[config.mk]
export PLATFORM = asap7
export DESIGN_NAME = q_wr_arbiter
export DESIGN_NICKNAME = d
export VERILOG_FILES = /design/src/rtl/q_arb_pkg.sv /design/src/rtl/q_wr_arbiter_rr_prio_pick.sv /design/src/rtl/q_wr_arbiter.sv
export SDC_FILE = /design/constraint.sdc
export NUM_CORES = 1
export LEC_CHECK = 0
export ABC_CLOCK_PERIOD_IN_PS = 439
export BUFFER_PORTS_ARGS = -buffer_cell BUFx2_ASAP7_75t_R
export CORE_MARGIN = 1
export CORE_UTILIZATION = 25
export CORNER = TC
export CTS_CLUSTER_SIZE = 25
export DETAILED_ROUTE_END_ITERATION = 10
export SYNTH_ARGS = -nofsm -noshare
export SYNTH_HDL_FRONTEND = slang
export SYNTH_SLANG_ARGS = --single-unit
[constraint.sdc]
# times in ps, capacitances in fF
create_clock -name clk -period 439 [get_ports clk]
set_clock_uncertainty 15 [all_clocks]
set_input_delay 43.9 -clock clk [delete_from_list [all_inputs] [get_ports clk]]
set_output_delay 43.9 -clock clk [all_outputs]
set_load 10 [all_outputs]
[src/rtl/q_arb_pkg.sv]
// Shared types and helpers for the circ_q write arbiter and its priority picker.
package q_arb_pkg;

   // Largest requester count the picker helper supports.
   localparam int MAX_REQ       = 16;
   // Default longest lock a single producer may hold, in beats.
   localparam int DEF_MAX_BURST = 8;

   typedef enum logic {
      IDLE  = 1'b0,
      BURST = 1'b1
   } arb_state_e;

   typedef struct packed {
      logic       found;
      logic [3:0] idx;
   } rr_pick_t;

   // First set bit of req, searching ptr, ptr+1, ... modulo n.
   function automatic rr_pick_t rr_pick(input logic [MAX_REQ-1:0] req,
                                        input logic [3:0]         ptr,
                                        input int unsigned        n);
      rr_pick_t    res;
      int unsigned k;
      res = '0;
      for (int unsigned i = 0; i < MAX_REQ; i++) begin
         k = (int'(ptr) + i) % n;
         if ((i < n) && !res.found && req[4'(k)]) begin
            res.found = 1'b1;
            res.idx   = 4'(k);
         end
      end
      return res;
   endfunction

endpackage

[src/rtl/q_wr_arbiter_rr_prio_pick.sv]
// Rotating-priority encoder: picks the first active request at or after ptr.
module rr_prio_pick
   import q_arb_pkg::*;
#(
   parameter int NUM_REQ = 4,
   parameter int ID_W    = 2
) (
   input  logic [NUM_REQ-1:0] req,
   input  logic [ID_W-1:0]    ptr,
   output logic               found,
   output logic [ID_W-1:0]    idx
);

   rr_pick_t pick;

   // Rotate-search the request vector starting from ptr.
   always_comb begin
      pick  = rr_pick(MAX_REQ'(req), 4'(ptr), NUM_REQ);
      found = pick.found;
      idx   = ID_W'(pick.idx);
   end

endmodule

[src/rtl/q_wr_arbiter.sv]
// Round-robin write arbiter sharing one circ_q among NUM_REQ producers,
// with an optional packet lock so a producer's beats are not interleaved.
module q_wr_arbiter
   import q_arb_pkg::*;
#(
   parameter int NUM_REQ   = 4,
   parameter int WORD_SZ   = 32,
   parameter int MAX_BURST = DEF_MAX_BURST,
   parameter int ID_W      = 2
) (
   input  logic                       clk,
   input  logic                       rst,
   input  logic [NUM_REQ-1:0]         req,
   input  logic [NUM_REQ-1:0]         last,
   input  logic [NUM_REQ*WORD_SZ-1:0] data_in,
   input  logic                       q_full,
   output logic [NUM_REQ-1:0]         gnt,
   output logic [ID_W-1:0]            gnt_id,
   output logic                       locked,
   output logic                       q_wr,
   output logic [WORD_SZ-1:0]         q_data
);

   if (ID_W != $clog2(NUM_REQ)) begin : g_bad_id_w
      $error("q_wr_arbiter: ID_W must equal clog2(NUM_REQ)");
   end
   if (NUM_REQ < 2 || NUM_REQ > MAX_REQ) begin : g_bad_num_req
      $error("q_wr_arbiter: NUM_REQ must be in 2..16");
   end
   if (MAX_BURST < 1 || MAX_BURST > 255) begin : g_bad_max_burst
      $error("q_wr_arbiter: MAX_BURST must be in 1..255");
   end

   localparam bit CAN_LOCK = (MAX_BURST > 1);

   arb_state_e      state_q,     state_d;
   logic [ID_W-1:0] owner_q,     owner_d;
   logic [ID_W-1:0] rr_ptr_q,    rr_ptr_d;
   logic [7:0]      burst_cnt_q, burst_cnt_d;
   logic [ID_W-1:0] gnt_id_q,    gnt_id_d;
   logic            locked_q,    locked_d;

   logic            cand_found;
   logic [ID_W-1:0] cand_idx;
   logic            grant_en;
   logic [ID_W-1:0] grant_idx;
   logic [8:0]      burst_next;
   logic            burst_done;

   // Successor index, wrapping at NUM_REQ rather than 2^ID_W.
   function automatic logic [ID_W-1:0] next_idx(input logic [ID_W-1:0] i);
      return (i == ID_W'(NUM_REQ - 1)) ? '0 : i + ID_W'(1);
   endfunction

   rr_prio_pick #(
      .NUM_REQ (NUM_REQ),
      .ID_W    (ID_W)
   ) u_pick (
      .req   (req),
      .ptr   (rr_ptr_q),
      .found (cand_found),
      .idx   (cand_idx)
   );

   // Same-cycle grant: the owner alone while locked, else the round-robin candidate.
   always_comb begin
      grant_idx = (state_q == BURST) ? owner_q : cand_idx;
      grant_en  = !rst && !q_full &&
                  ((state_q == BURST) ? req[owner_q] : cand_found);
      gnt       = grant_en ? (NUM_REQ'(1) << grant_idx) : '0;
      q_wr      = grant_en;
      q_data    = grant_en ? data_in[grant_idx*WORD_SZ +: WORD_SZ] : '0;
   end

   // Next-state logic for the lock, burst counter and round-robin pointer.
   always_comb begin
      // NOTE: every variable gets a hold value first so no path leaves it
      // unassigned, which would infer a latch.
      state_d     = state_q;
      owner_d     = owner_q;
      rr_ptr_d    = rr_ptr_q;
      burst_cnt_d = burst_cnt_q;
      gnt_id_d    = gnt_id_q;
      burst_next  = {1'b0, burst_cnt_q} + 9'd1;
      burst_done  = last[owner_q] || (burst_next >= 9'(MAX_BURST));

      if (grant_en) begin
         gnt_id_d = grant_idx;
         if (state_q == IDLE) begin
            if (CAN_LOCK && !last[cand_idx]) begin
               state_d     = BURST;
               owner_d     = cand_idx;
               burst_cnt_d = 8'd1;
            end else begin
               rr_ptr_d = next_idx(cand_idx);
            end
         end else if (burst_done) begin
            state_d     = IDLE;
            rr_ptr_d    = next_idx(owner_q);
            burst_cnt_d = 8'd0;
         end else begin
            burst_cnt_d = burst_next[7:0];
         end
      end

      locked_d = (state_d == BURST);
   end

   // State registers with synchronous reset.
   always_ff @(posedge clk) begin
      // NOTE: non-blocking assignments so every flop samples the pre-edge
      // value of the others, independent of statement order.
      if (rst) begin
         state_q     <= IDLE;
         owner_q     <= '0;
         rr_ptr_q    <= '0;
         burst_cnt_q <= 8'd0;
         gnt_id_q    <= '0;
         locked_q    <= 1'b0;
      end else begin
         state_q     <= state_d;
         owner_q     <= owner_d;
         rr_ptr_q    <= rr_ptr_d;
         burst_cnt_q <= burst_cnt_d;
         gnt_id_q    <= gnt_id_d;
         locked_q    <= locked_d;
      end
   end

   assign gnt_id = gnt_id_q;
   assign locked = locked_q;

endmodule

==> results of run 1 <==
## flip-flops by register name, indices dropped and copies added (netlist names)
| name | cells |
|---|---|
| rr_ptr_q | 2 |
| burst_cnt_q | 3 |
| owner_q | 2 |
| gnt_id | 2 |
| locked | 1 |
## routing by layer
| metal | vias up | share of wire (%) | GRT usage (%) |
|---|---|---|---|
| M7 | - | 0 | 0 |
| M6 | 0 | 0 | 0 |
| M5 | 0 | 7.8 | 3.56 |
| M4 | 110 | 10 | 2.32 |
| M3 | 298 | 47 | 15.2 |
| M2 | 1992 | 35 | 15.8 |
| M1 | 1521 | - | - |
## Yosys cell counts
cell,n
AND2x2,97
OA21x2,12
OR2x2,3
NOR2x1,11
BUFx4f,1
AOI221x1,2
INVx1,18
XOR2x2,1
OAI21x1,4
NAND2x1,7
INVx2,1
AO221x1,2
AO21x2,4
AOI21x1,1
AO22x1,1
AND5x1,1
OR3x1,34
OA211x2,45
BUFx3,9
XNOR2x2,1
DFFHQNx1,10
BUFx2,16
AO21x1,37
OA31x2,1
OR4x1,3
BUFx6f,3
AND3x1,5
## stage by stage
step | std cells | utilization [%] | power [µW] | hold WS [ps] | area (µm²)
floorplan | 330 | - | 210 | 42.4 | 32.5
global placement | 570 | 37.0 | 250 | 45.6 | 46.4
detailed placement | 570 | 37.0 | 251 | 45.1 | 46.4
CTS | 580 | 38.3 | 290 | 9.10 | 48.1
global route | 596 | 41.9 | 335 | 10.5 | 52.6
finish | 596 | 41.9 | 324 | 8.66 | 52.6
## power breakdown
group	total, µW	leakage, µW	internal [µW]	switching (µW)
Clock	27.1	0.000495	16.4	10.7
Sequential	34.9	0.00233	31.1	3.71
Combinational	262	0.0535	136	125
Total	324	0.0563	184	140
## layout make-up
cell class                      count  area (µm²)  share of cell area [%]
Clock buffer                        4       0.423                   0.804
Tap cell                           82        2.39                    4.55
Inverter                           19       0.875                    1.66
Timing Repair Buffer              209        18.8                    35.8
Multi-Input combinational cell    272        27.1                    51.6
Sequential cell                    10        2.95                    5.60
## worst max-delay path, delay by kind of cell (launching register included)
kind | cells | cell delay, ps
buffers and inverters | 2 | 55
and+or+nand+nor | 2 | 61
AOI/OAI and AO/OA | 4 | 137
DFF | 1 | 70
## cell families after synthesis
family,Yosys count,share of synthesized area [%]
compound gates,109,36.2
xor+xnor,2,0.987
buf+inv,48,10.3
flops,10,8.97
simple gates,161,43.6
## how the worst min path moves through the flow
stage / start / endpoint / slack (ps) / cells past startpoint
floorplan: burst_cnt_q[2]$_SDFFE_PP0P_ / burst_cnt_q[2]$_SDFFE_PP0P_ / 42 / 1
global placement: burst_cnt_q[2]$_SDFFE_PP0P_ / burst_cnt_q[2]$_SDFFE_PP0P_ / 46 / 1
detailed placement: burst_cnt_q[2]$_SDFFE_PP0P_ / burst_cnt_q[2]$_SDFFE_PP0P_ / 45 / 1
CTS: rst / burst_cnt_q[2]$_SDFFE_PP0P_ / 9 / 2
global route: rst / burst_cnt_q[2]$_SDFFE_PP0P_ / 11 / 2
finish: rst / burst_cnt_q[2]$_SDFFE_PP0P_ / 9 / 2
## what timing repair did
item	in CTS	in global routing
resized for setup	41	90
endpoints found under the setup margin	36	32
setup buffers	4	8
pin swaps	1	13
hold endpoints to repair	0	0
hold buffers	0	0
cloned	2	9
==> flow_summary.rst, run 1 <==
.. list-table::
   :header-rows: 1

   * - Metric
     - Value
   * - Power density over the cells
     - ~6200 nW/µm²
   * - CP arrival
     - slightly below 400 ps
   * - Number of vias after detailed routing
     - ~4000
   * - Setup CP Type
     - register to output pin
   * - Via count of the first global-routing pass
     - 3699
   * - Crit path max-delay cell type
     - DFFHQNx2
   * - Setup repair after global routing missed its margin
     - true
   * - Clk pin slew, worst setup/hold paths
     - approximately 17 ps
   * - Mean instance size in the synthesized netlist
     - roughly 0.098 µm²
   * - Global-route usage over all layers
     - 7.56%
   * - DIE AREA
     - approximately 180 µm²
   * - Filler cell count
     - 682
   * - Leading cell type in the layout, fill and taps excluded
     - BUFx2
   * - Count of warnings emitted by yosys
     - 1
   * - Fraction of final layout cells sized beyond drive strength 1
     - 74.5%
   * - Core Footprint
     - between 100 and 150 µm²
   * - Fmax achieved
     - between 2 and 2.5 GHz
   * - Height of the die
     - approximately 13 µm
   * - Number of rows in the core area
     - 41
   * - DR WL M3
     - a little over 600 µm
   * - Worst Setup EP
     - q_data[29]
   * - Pre-CTS setup slack
     - 24.9 ps
   * - Largest cells by area after synthesis
     - AND2x2 26%, OA211x2 16%, AO21x1 10%
   * - Slew headroom
     - 79.7%
   * - Number of antenna diodes
     - 0
   * - CTS buffer count
     - 3
   * - Final HPWL from detailed placement
     - 902 µm
   * - Largest stage delay, worst path
     - 70 ps
   * - Reg-to-reg slack, setup
     - around 100 ps
   * - Hold Fails Final Rpt
     - 0
   * - Data required, critical path
     - approximately 380 ps
   * - Critical Path Start Type
     - register
   * - Crit Path Max Fanout
     - 34
   * - M4 routed WL
     - about 140 µm
   * - Final Routed Wirelength
     - 1.33 mm
   * - Post-route clock period utilization
     - 103%
   * - Number of iterations in the first detailed-routing pass
     - 3
   * - Launching instance or port of the critical path
     - rr_ptr_q[1]$_SDFFE_PP0P_
   * - Count of distinct cell types in the synthesized netlist
     - 27
   * - Pin count of the biggest net entering global routing
     - 68
   * - Weighted congestion at the end of routability-driven global placement
     - between 0.5 and 0.6
   * - Total grt overflow
     - 0
   * - Root cell of the clock tree
     - BUFx4
   * - Clock tree from TritonCTS
     - done
   * - WL/cell
     - approximately 2.2 µm
   * - Startpoint of the worst-slack reg-to-reg timing path
     - rr_ptr_q[1]$_SDFFE_PP0P_
   * - Top cell type's share of synthesized area
     - between 20% and 30%
   * - Antenna viol nets, final
     - 0
   * - Initial standard-cell utilization of the core
     - between 20% and 30%
   * - Number of nets in the final layout
     - 654
   * - Reg2Reg Depth
     - 9
   * - Endpoint of the worst-slack reg-to-reg timing path
     - burst_cnt_q[2]$_SDFFE_PP0P_
   * - Portion of the post-synthesis area used by sequential elements
     - around 9%
   * - Number of max-slew violations in the final report
     - 0
   * - Synthesized instance count
     - 330
   * - Chip width
     - roughly 13 µm
   * - Post-Syn Nets
     - 469
   * - CTS sink count
     - 10
   * - Transition at the pin with the smallest max-transition slack
     - about 65 ps
   * - Post-synthesis register bit count
     - 10
   * - Number of maximum-capacitance constraint violations
     - 0
   * - Ordered cell list for the critical path
     - OA211x2 -> OA21x2 -> AO21x2 -> BUFx16f -> AND2x2 -> OR3x1 -> OA211x2 -> BUFx3
   * - Violated checks
     - negative setup slack
   * - Leakage power
     - ~0.056 µW
   * - Setup violators final
     - 15
   * - Layout Area Growth over Synthesis
     - 61.8%
   * - Port bufs
     - ~180
   * - Crit. End Element
     - output pin
   * - First DRT Iteration DRCs
     - 41
   * - Wire length of the first global-routing pass
     - about 1.8 mm
   * - Largest vdd supply drop
     - around 1700 µV
   * - Worst-skew pair later-pin latency
     - approximately 48 ps
   * - Run status
     - finished, violations left
   * - Leading cell types in the layout, fill and taps excluded
     - 146 x BUFx2, 82 x AND2x2, 45 x OA211x2
   * - Post-Synthesis Cell Area
     - 32.5 µm²
   * - Critical path's most frequent cell
     - OA211x2
   * - Maximum buffer depth of the clock tree
     - 2
   * - Max H-tree Level
     - 1
   * - Sum of negative setup slack
     - -104 ps
   * - Largest area contributor in the synthesized netlist
     - AND2x2
   * - Classification of the worst-slack hold path
     - input pin to register
   * - Final worst setup slack
     - -12.3 ps
   * - Wire length the detailed router placed on M2
     - about 460 µm
   * - Period minus WS final
     - ~450 ps
   * - Final routed DRC violation total
     - 0
   * - I/O pin count
     - approximately 180
   * - Via-to-Cell Ratio
     - approximately 6.6
No activity file was read; power rests on OpenSTA's default activity.
==> run 2, diff against run 1 <==
--- a/config.mk
+++ b/config.mk
@@ -12,6 +12,8 @@
 export CORNER = TC
 export CTS_CLUSTER_SIZE = 25
 export DETAILED_ROUTE_END_ITERATION = 10
+export GPL_TIMING_DRIVEN = 1
+export RECOVER_POWER = 50
 export SYNTH_ARGS = -nofsm -noshare
 export SYNTH_HDL_FRONTEND = slang
 export SYNTH_SLANG_ARGS = --single-unit
==> flow_summary.rst, run 2 (synthesis results as in run 1) <==
.. list-table::
   :header-rows: 1

   * - Metric
     - Value
   * - Run status
     - finished, violations left
   * - Violated checks
     - negative setup slack
   * - CTS buffer count
     - 3 (unchanged)
   * - Top reg by flops
     - burst_cnt_q
   * - Antenna viol nets, final
     - 0 (unchanged)
   * - Number of vias after detailed routing
     - 3926 (+0.13%)
   * - Sum of negative setup slack
     - -106 ps (-1.43 ps)
   * - Period minus WS final
     - 451 ps (+0.0950 ps)
   * - Largest vdd supply drop
     - 1730 µV (+0.11%)
   * - Maximum buffer depth of the clock tree
     - 2 (unchanged)
   * - Number of nets in the final layout
     - 654 (unchanged)
   * - Crit Path Max Fanout
     - 34 (unchanged)
   * - Via count of the first global-routing pass
     - 3699 (unchanged)
   * - Number of buffers inserted for hold repair after clock tree synthesis
     - 0 (unchanged)
   * - Max FFs per register
     - 3 (unchanged)
   * - Final Routed Wirelength
     - 1.33 mm (about the same)
   * - Classification of the worst-slack hold path
     - input pin to register
   * - Chip width
     - 13.4 µm (unchanged)
   * - Number of rows in the core area
     - 41 (unchanged)
   * - Leading cell type in the layout, fill and taps excluded
     - BUFx2
   * - Number of antenna diodes
     - 0 (unchanged)
   * - Crit path max-delay cell type
     - DFFHQNx2
   * - WL/cell
     - 2.22 µm (about the same)
   * - Root cell of the clock tree
     - BUFx4
   * - Final HPWL from detailed placement
     - 902 µm (unchanged)
   * - CP arrival
     - 392 ps (about the same)
   * - I/O pin count
     - 179 (unchanged)
   * - Initial standard-cell utilization of the core
     - 25.9% (unchanged)
   * - Wire length of the first global-routing pass
     - 1.77 mm (unchanged)
   * - Count of placed standard cells in the final layout, fillers left out
     - 596 (unchanged)
   * - Max H-tree Level
     - 1 (unchanged)
   * - Height of the die
     - 13.4 µm (unchanged)
   * - Clk pin slew, worst setup/hold paths
     - 17 ps (about the same)
   * - Total placed instance area
     - 46.4 µm² (unchanged)
   * - Critical path's most frequent cell
     - OA211x2
   * - Setup repair after global routing missed its margin
     - true
   * - Leakage power
     - 0.0562 µW (-0.10%)
   * - Setup violators final
     - 15 (unchanged)
   * - Hold Worst Slack
     - 8.68 ps (+0.0124 ps)
   * - Final standard cell area without fillers
     - 52.6 µm² (about the same)
   * - Data required, critical path
     - 380 ps (about the same)
   * - Placed cell count
     - 570 (unchanged)
   * - CTS sink count
     - 10 (unchanged)
   * - Leading cell types in the layout, fill and taps excluded
     - 147 x BUFx2, 82 x AND2x2, 45 x OA211x2
   * - Total grt overflow
     - 0 (unchanged)
   * - Transition at the pin with the smallest max-transition slack
     - 64.9 ps (+0.103 ps)
   * - Fraction of final layout cells sized beyond drive strength 1
     - 74.5% (unchanged)
   * - Filler cell count
     - 683 (+0.15%)
   * - Crit. End Element
     - output pin
   * - Number of maximum-capacitance constraint violations
     - 0 (unchanged)
   * - Largest stage delay, worst path
     - 70 ps (about the same)
   * - Critical Path Start Type
     - register
   * - Global-route usage over all layers
     - 7.56% (unchanged)
   * - Fmax achieved
     - 2.22 GHz (about the same)
   * - First DRT Iteration DRCs
     - 45 (+9.8%)
   * - Port bufs
     - 178 (unchanged)
   * - Pin count of the biggest net entering global routing
     - 68 (unchanged)
   * - Ordered cell list for the critical path
     - OA211x2 -> OA21x2 -> AO21x2 -> BUFx16f -> AND2x2 -> OR3x1 -> OA211x2 -> BUFx3
   * - Power density over the cells
     - 6150 nW/µm² (about the same)
   * - Largest delay contributor family on the critical path
     - compound AO/OA/AOI/OAI gates
   * - Number of iterations in the first detailed-routing pass
     - 3 (unchanged)
   * - Post-route clock period utilization
     - 103% (about the same)
   * - Number of max-slew violations in the final report
     - 0 (unchanged)
   * - Final routed DRC violation total
     - 0 (unchanged)
   * - Core Footprint
     - 126 µm² (unchanged)
   * - Slew headroom
     - 79.7% (about the same)
   * - Weighted congestion at the end of routability-driven global placement
     - 0.562 (unchanged)
   * - Worst path bufs/invs
     - 2 (unchanged)
   * - Via-to-Cell Ratio
     - 6.59 (+0.13%)
   * - Worst-skew pair later-pin latency
     - 48 ps (about the same)
   * - Layout Area Growth over Synthesis
     - 61.8% (about the same)
   * - Clock tree from TritonCTS
     - done
   * - Setup CP Type
     - register to output pin
   * - Hold Fails Final Rpt
     - 0 (unchanged)
   * - DIE AREA
     - 180 µm² (unchanged)
   * - Final worst setup slack
     - -12.4 ps (-0.0950 ps)
run 2: changes by cell type in the layout (fill, tap and decap cells not counted):
cell | before | now
BUFx3 | 15 | 14
BUFx2 | 146 | 147
run 2: cell type report:
class	instances	area, µm²	share of cell area (%)
Inverter	19	0.875	1.66
Sequential cell	10	2.95	5.60
Tap cell	82	2.39	4.55
Timing Repair Buffer	209	18.8	35.8
Clock buffer	4	0.423	0.804
Multi-Input combinational cell	272	27.1	51.6
run 2: where the power goes:
part	total, µW	switching, µW	leakage, µW	internal (µW)
Sequential	34.9	3.71	0.00233	31.1
Combinational	261	125	0.0534	136
Clock	27.1	10.7	0.000495	16.4
Total	323	140	0.0562	183
run 2: path summary, 6_finish.rpt:
check	from	endpoint	slack (ps)	cells after the start
hold / removal	rst	burst_cnt_q[2]$_SDFFE_PP0P_	9	2
setup reg to reg	rr_ptr_q[1]$_SDFFE_PP0P_	burst_cnt_q[2]$_SDFFE_PP0P_	100	9
hold reg to reg	burst_cnt_q[2]$_SDFFE_PP0P_	burst_cnt_q[2]$_SDFFE_PP0P_	46	1
setup / recovery	rr_ptr_q[1]$_SDFFE_PP0P_	q_data[29]	-12	8
run 2: per-layer routing:
layer	up-vias	wire length, µm	global-route usage (%)
M1	1521	-	-
M2	1995	458	15.8
M3	300	623	15.2
M4	110	139	2.32
M5	0	104	3.56
M6	0	0	0
M7	-	0	0
run 2: metrics by stage:
step | utilization (%) | setup slack (ps) | power, µW
4_1_cts | 38.3 | -2.62 | 290
5_1_grt | 41.9 | -16.2 | 334
3_5_place_dp | 37.0 | 24.9 | 251
6_report | 41.9 | -12.4 | 323
3_3_place_gp | 37.0 | 28.1 | 250
2_1_floorplan | - | 60.3 | 210
run 2: what timing repair did:
action                     CTS  global route
pin swaps                    1            13
setup endpoints to repair   36            32
setup buffers                4             8
gates resized for setup     41            90
cloned                       2             9
==> run 3, diff against run 2 <==
--- a/config.mk
+++ b/config.mk
@@ -7,6 +7,7 @@
 export LEC_CHECK = 0
 export ABC_CLOCK_PERIOD_IN_PS = 439
 export BUFFER_PORTS_ARGS = -buffer_cell BUFx2_ASAP7_75t_R
+export CORE_ASPECT_RATIO = 1.5
 export CORE_MARGIN = 1
 export CORE_UTILIZATION = 25
 export CORNER = TC
==> flow_summary.rst, run 3 (synthesis results as in run 1) <==
.. list-table::
   :header-rows: 1

   * - Metric
     - Value
   * - Leading cell types in the layout, fill and taps excluded
     - 147 x BUFx2, 93 x AND2x2, 45 x OA211x2
   * - Power density over the cells
     - 5890 nW/µm² (-4.2%)
   * - CP arrival
     - 393 ps (about the same)
   * - Area used by multi-input combinational logic
     - 26.5 µm² (-2.4%)
   * - Number of maximum-capacitance constraint violations
     - 0 (unchanged)
   * - Clock share of power
     - 8.9% (+0.5 points)
   * - Largest stage delay, worst path
     - 69 ps (about the same)
   * - CTS buffer count
     - 3 (unchanged)
   * - Weighted congestion at the end of routability-driven global placement
     - 0.537 (-4.4%)
   * - Setup CP Type
     - register to output pin
   * - Sequential share of power
     - 11.4% (+0.6 points)
   * - Via-to-Cell Ratio
     - 6.12 (-7.1%)
   * - Final HPWL from detailed placement
     - 950 µm (+5.4%)
   * - Critical path's most frequent cell
     - AO21x2
   * - Global-route usage over all layers
     - 7.39% (-0.18 points)
   * - Number of rows in the core area
     - 51 (+24%)
   * - Placed cell count
     - 592 (+3.9%)
   * - Filler cell count
     - 670 (-1.9%)
   * - Data required, critical path
     - 380 ps (about the same)
   * - Worst-skew pair later-pin latency
     - 48 ps (about the same)
   * - Storage element area
     - 2.93 µm² (-0.50%)
   * - Final worst setup slack
     - -12.6 ps (-0.221 ps)
   * - Hold Worst Slack
     - 9.45 ps (+0.770 ps)
   * - Crit Path Max Fanout
     - 49 (+44%)
   * - Final standard cell area without fillers
     - 51.2 µm² (-2.7%)
   * - Period minus WS final
     - 452 ps (+0.221 ps)
   * - Total grt overflow
     - 0 (unchanged)
   * - Maximum buffer depth of the clock tree
     - 2 (unchanged)
   * - Pre-CTS setup slack
     - 27.0 ps (+2.05 ps)
   * - Final Routed Wirelength
     - 1.18 mm (-11%)
   * - CTS sink count
     - 10 (unchanged)
   * - Cell-internal power
     - 171 µW (-7.0%)
   * - Net switching power of the design
     - 131 µW (-6.4%)
   * - Number of antenna diodes
     - 0 (unchanged)
   * - Wire length of the first global-routing pass
     - 1.75 mm (-0.96%)
   * - Critical Path Start Type
     - register
   * - Height of the die
     - 16.0 µm (+19%)
   * - Largest delay contributor family on the critical path
     - compound AO/OA/AOI/OAI gates
   * - Hold Fails Final Rpt
     - 0 (unchanged)
   * - Crit. End Element
     - output pin
   * - Setup violators final
     - 20 (+5)
   * - Setup repair after global routing missed its margin
     - true
   * - Leading cell type in the layout, fill and taps excluded
     - BUFx2
   * - Via count of the first global-routing pass
     - 3722 (+0.62%)
   * - Root cell of the clock tree
     - BUFx4
   * - Number of vias after detailed routing
     - 3722 (-5.2%)
   * - Final routed DRC violation total
     - 0 (unchanged)
   * - Ordered cell list for the critical path
     - NAND2x1 -> AO21x2 -> OA21x2 -> AO21x2 -> BUFx16f -> AND2x2 -> OR3x1 -> OA211x2 -> BUFx4f
   * - Classification of the worst-slack hold path
     - input pin to register
   * - Gate power share
     - 79.7% (-1.1 points)
   * - Number of iterations in the first detailed-routing pass
     - 3 (unchanged)
   * - Clock tree from TritonCTS
     - done
   * - Largest vdd supply drop
     - 1440 µV (-17%)
   * - Post-route clock period utilization
     - 103% (about the same)
   * - Core Footprint
     - 127 µm² (+1.3%)
   * - I/O pin count
     - 179 (unchanged)
   * - Initial standard-cell utilization of the core
     - 25.6% (-0.33 points)
   * - Count of placed standard cells in the final layout, fillers left out
     - 608 (+2.0%)
   * - Number of buffers inserted for hold repair after clock tree synthesis
     - 0 (unchanged)
   * - Layout Area Growth over Synthesis
     - 57.4%
   * - Slew headroom
     - 78.0% (-1.7 points)
   * - Chip width
     - 11.3 µm (-16%)
   * - Sum of negative setup slack
     - -135 ps (-29.5 ps)
   * - Antenna viol nets, final
     - 0 (unchanged)
   * - Clk pin slew, worst setup/hold paths
     - 16 ps (about the same)
   * - Number of max-slew violations in the final report
     - 0 (unchanged)
   * - Run status
     - finished, violations left
   * - DIE AREA
     - 181 µm² (+0.53%)
   * - Max FFs per register
     - 3 (unchanged)
   * - Port bufs
     - 178 (unchanged)
   * - Pin count of the biggest net entering global routing
     - 50 (-26%)
   * - Crit path max-delay cell type
     - DFFHQNx1
   * - Max H-tree Level
     - 1 (unchanged)
   * - Violated checks
     - negative setup slack
   * - Fraction of final layout cells sized beyond drive strength 1
     - 73.9% (-0.60 points)
   * - Transition at the pin with the smallest max-transition slack
     - 70.3 ps (+5.34 ps)
   * - Top reg by flops
     - burst_cnt_q
   * - Fmax achieved
     - 2.21 GHz (about the same)
   * - WL/cell
     - 1.94 µm (-13%)
   * - Leakage power
     - 0.0527 µW (-6.3%)
   * - First DRT Iteration DRCs
     - 89 (+98%)
   * - Total placed instance area
     - 47.1 µm² (+1.4%)
   * - Worst path bufs/invs
     - 2 (unchanged)
   * - Net Sw Frac
     - 43.4% (+0.16 points)
   * - Number of nets in the final layout
     - 646 (-1.2%)
==> run 3: metrics by stage <==
stage	power [µW]	util, %
2_1_floorplan	210	-
3_3_place_gp	250	37.0
3_5_place_dp	251	37.0
4_1_cts	289	38.5
5_1_grt	312	40.2
6_report	302	40.2
==> run 3: final timing paths <==
check                                                 start  cells past startpoint                           to  slack [ps]
worst max-delay path               rr_ptr_q[0]$_SDFFE_PP0P_                      9                    q_data[2]         -13
worst min-delay path                                    rst                      2  burst_cnt_q[2]$_SDFFE_PP0P_           9
worst max register to register     rr_ptr_q[1]$_SDFFE_PP0P_                      9      owner_q[0]$_SDFFE_PP0P_          96
worst min register to register  burst_cnt_q[2]$_SDFFE_PP0P_                      1  burst_cnt_q[2]$_SDFFE_PP0P_          48
==> run 3: final cells by class <==
class | instances | share of cell area [%]
Clock buffer | 4 | 0.826
Inverter | 19 | 1.71
Multi-Input combinational cell | 272 | 51.8
Sequential cell | 10 | 5.73
Tap cell | 102 | 5.81
Timing Repair Buffer | 201 | 34.2
==> run 3: power by group through the flow <==
stage / clock network [µW] / logic, µW / registers (µW)
floorplan: 0 / 176 / 34.6
global placement: 0 / 213 / 36.1
detailed placement: 0 / 215 / 36.0
CTS: 27.0 / 228 / 34.4
global route: 27.9 / 250 / 34.6
finish: 26.7 / 240 / 34.4
==> run 3: timing repair <==
item                                    in CTS  in global routing
setup buffers                                9                  2
gates resized for setup                     40                 62
pin swaps                                    2                  2
cloned                                       0                  1
endpoints found under the setup margin      32                 32
==> run 3: layer usage <==
layer  global-route usage (%)  share of wire, %  vias to the layer above  wire length [µm]
M4                       2.57                11                      114               134
M3                       14.5                46                      277               542
M7                          0                 0                        -                 0
M5                       5.51                12                        2               146
M6                          0                 0                        0                 0
M1                          -                 -                     1505                 -
M2                       13.7                30                     1824               358
==> run 3: worst register-to-register path, stage by stage (launching register included) <==
cell      delay [ps]
DFFHQNx1          66
BUFx3             28
BUFx2             20
OAI21x1           10
AO221x1           34
OA211x2           37
OA21x2            30
OR4x1             52
AND3x1            24
OR2x2             22
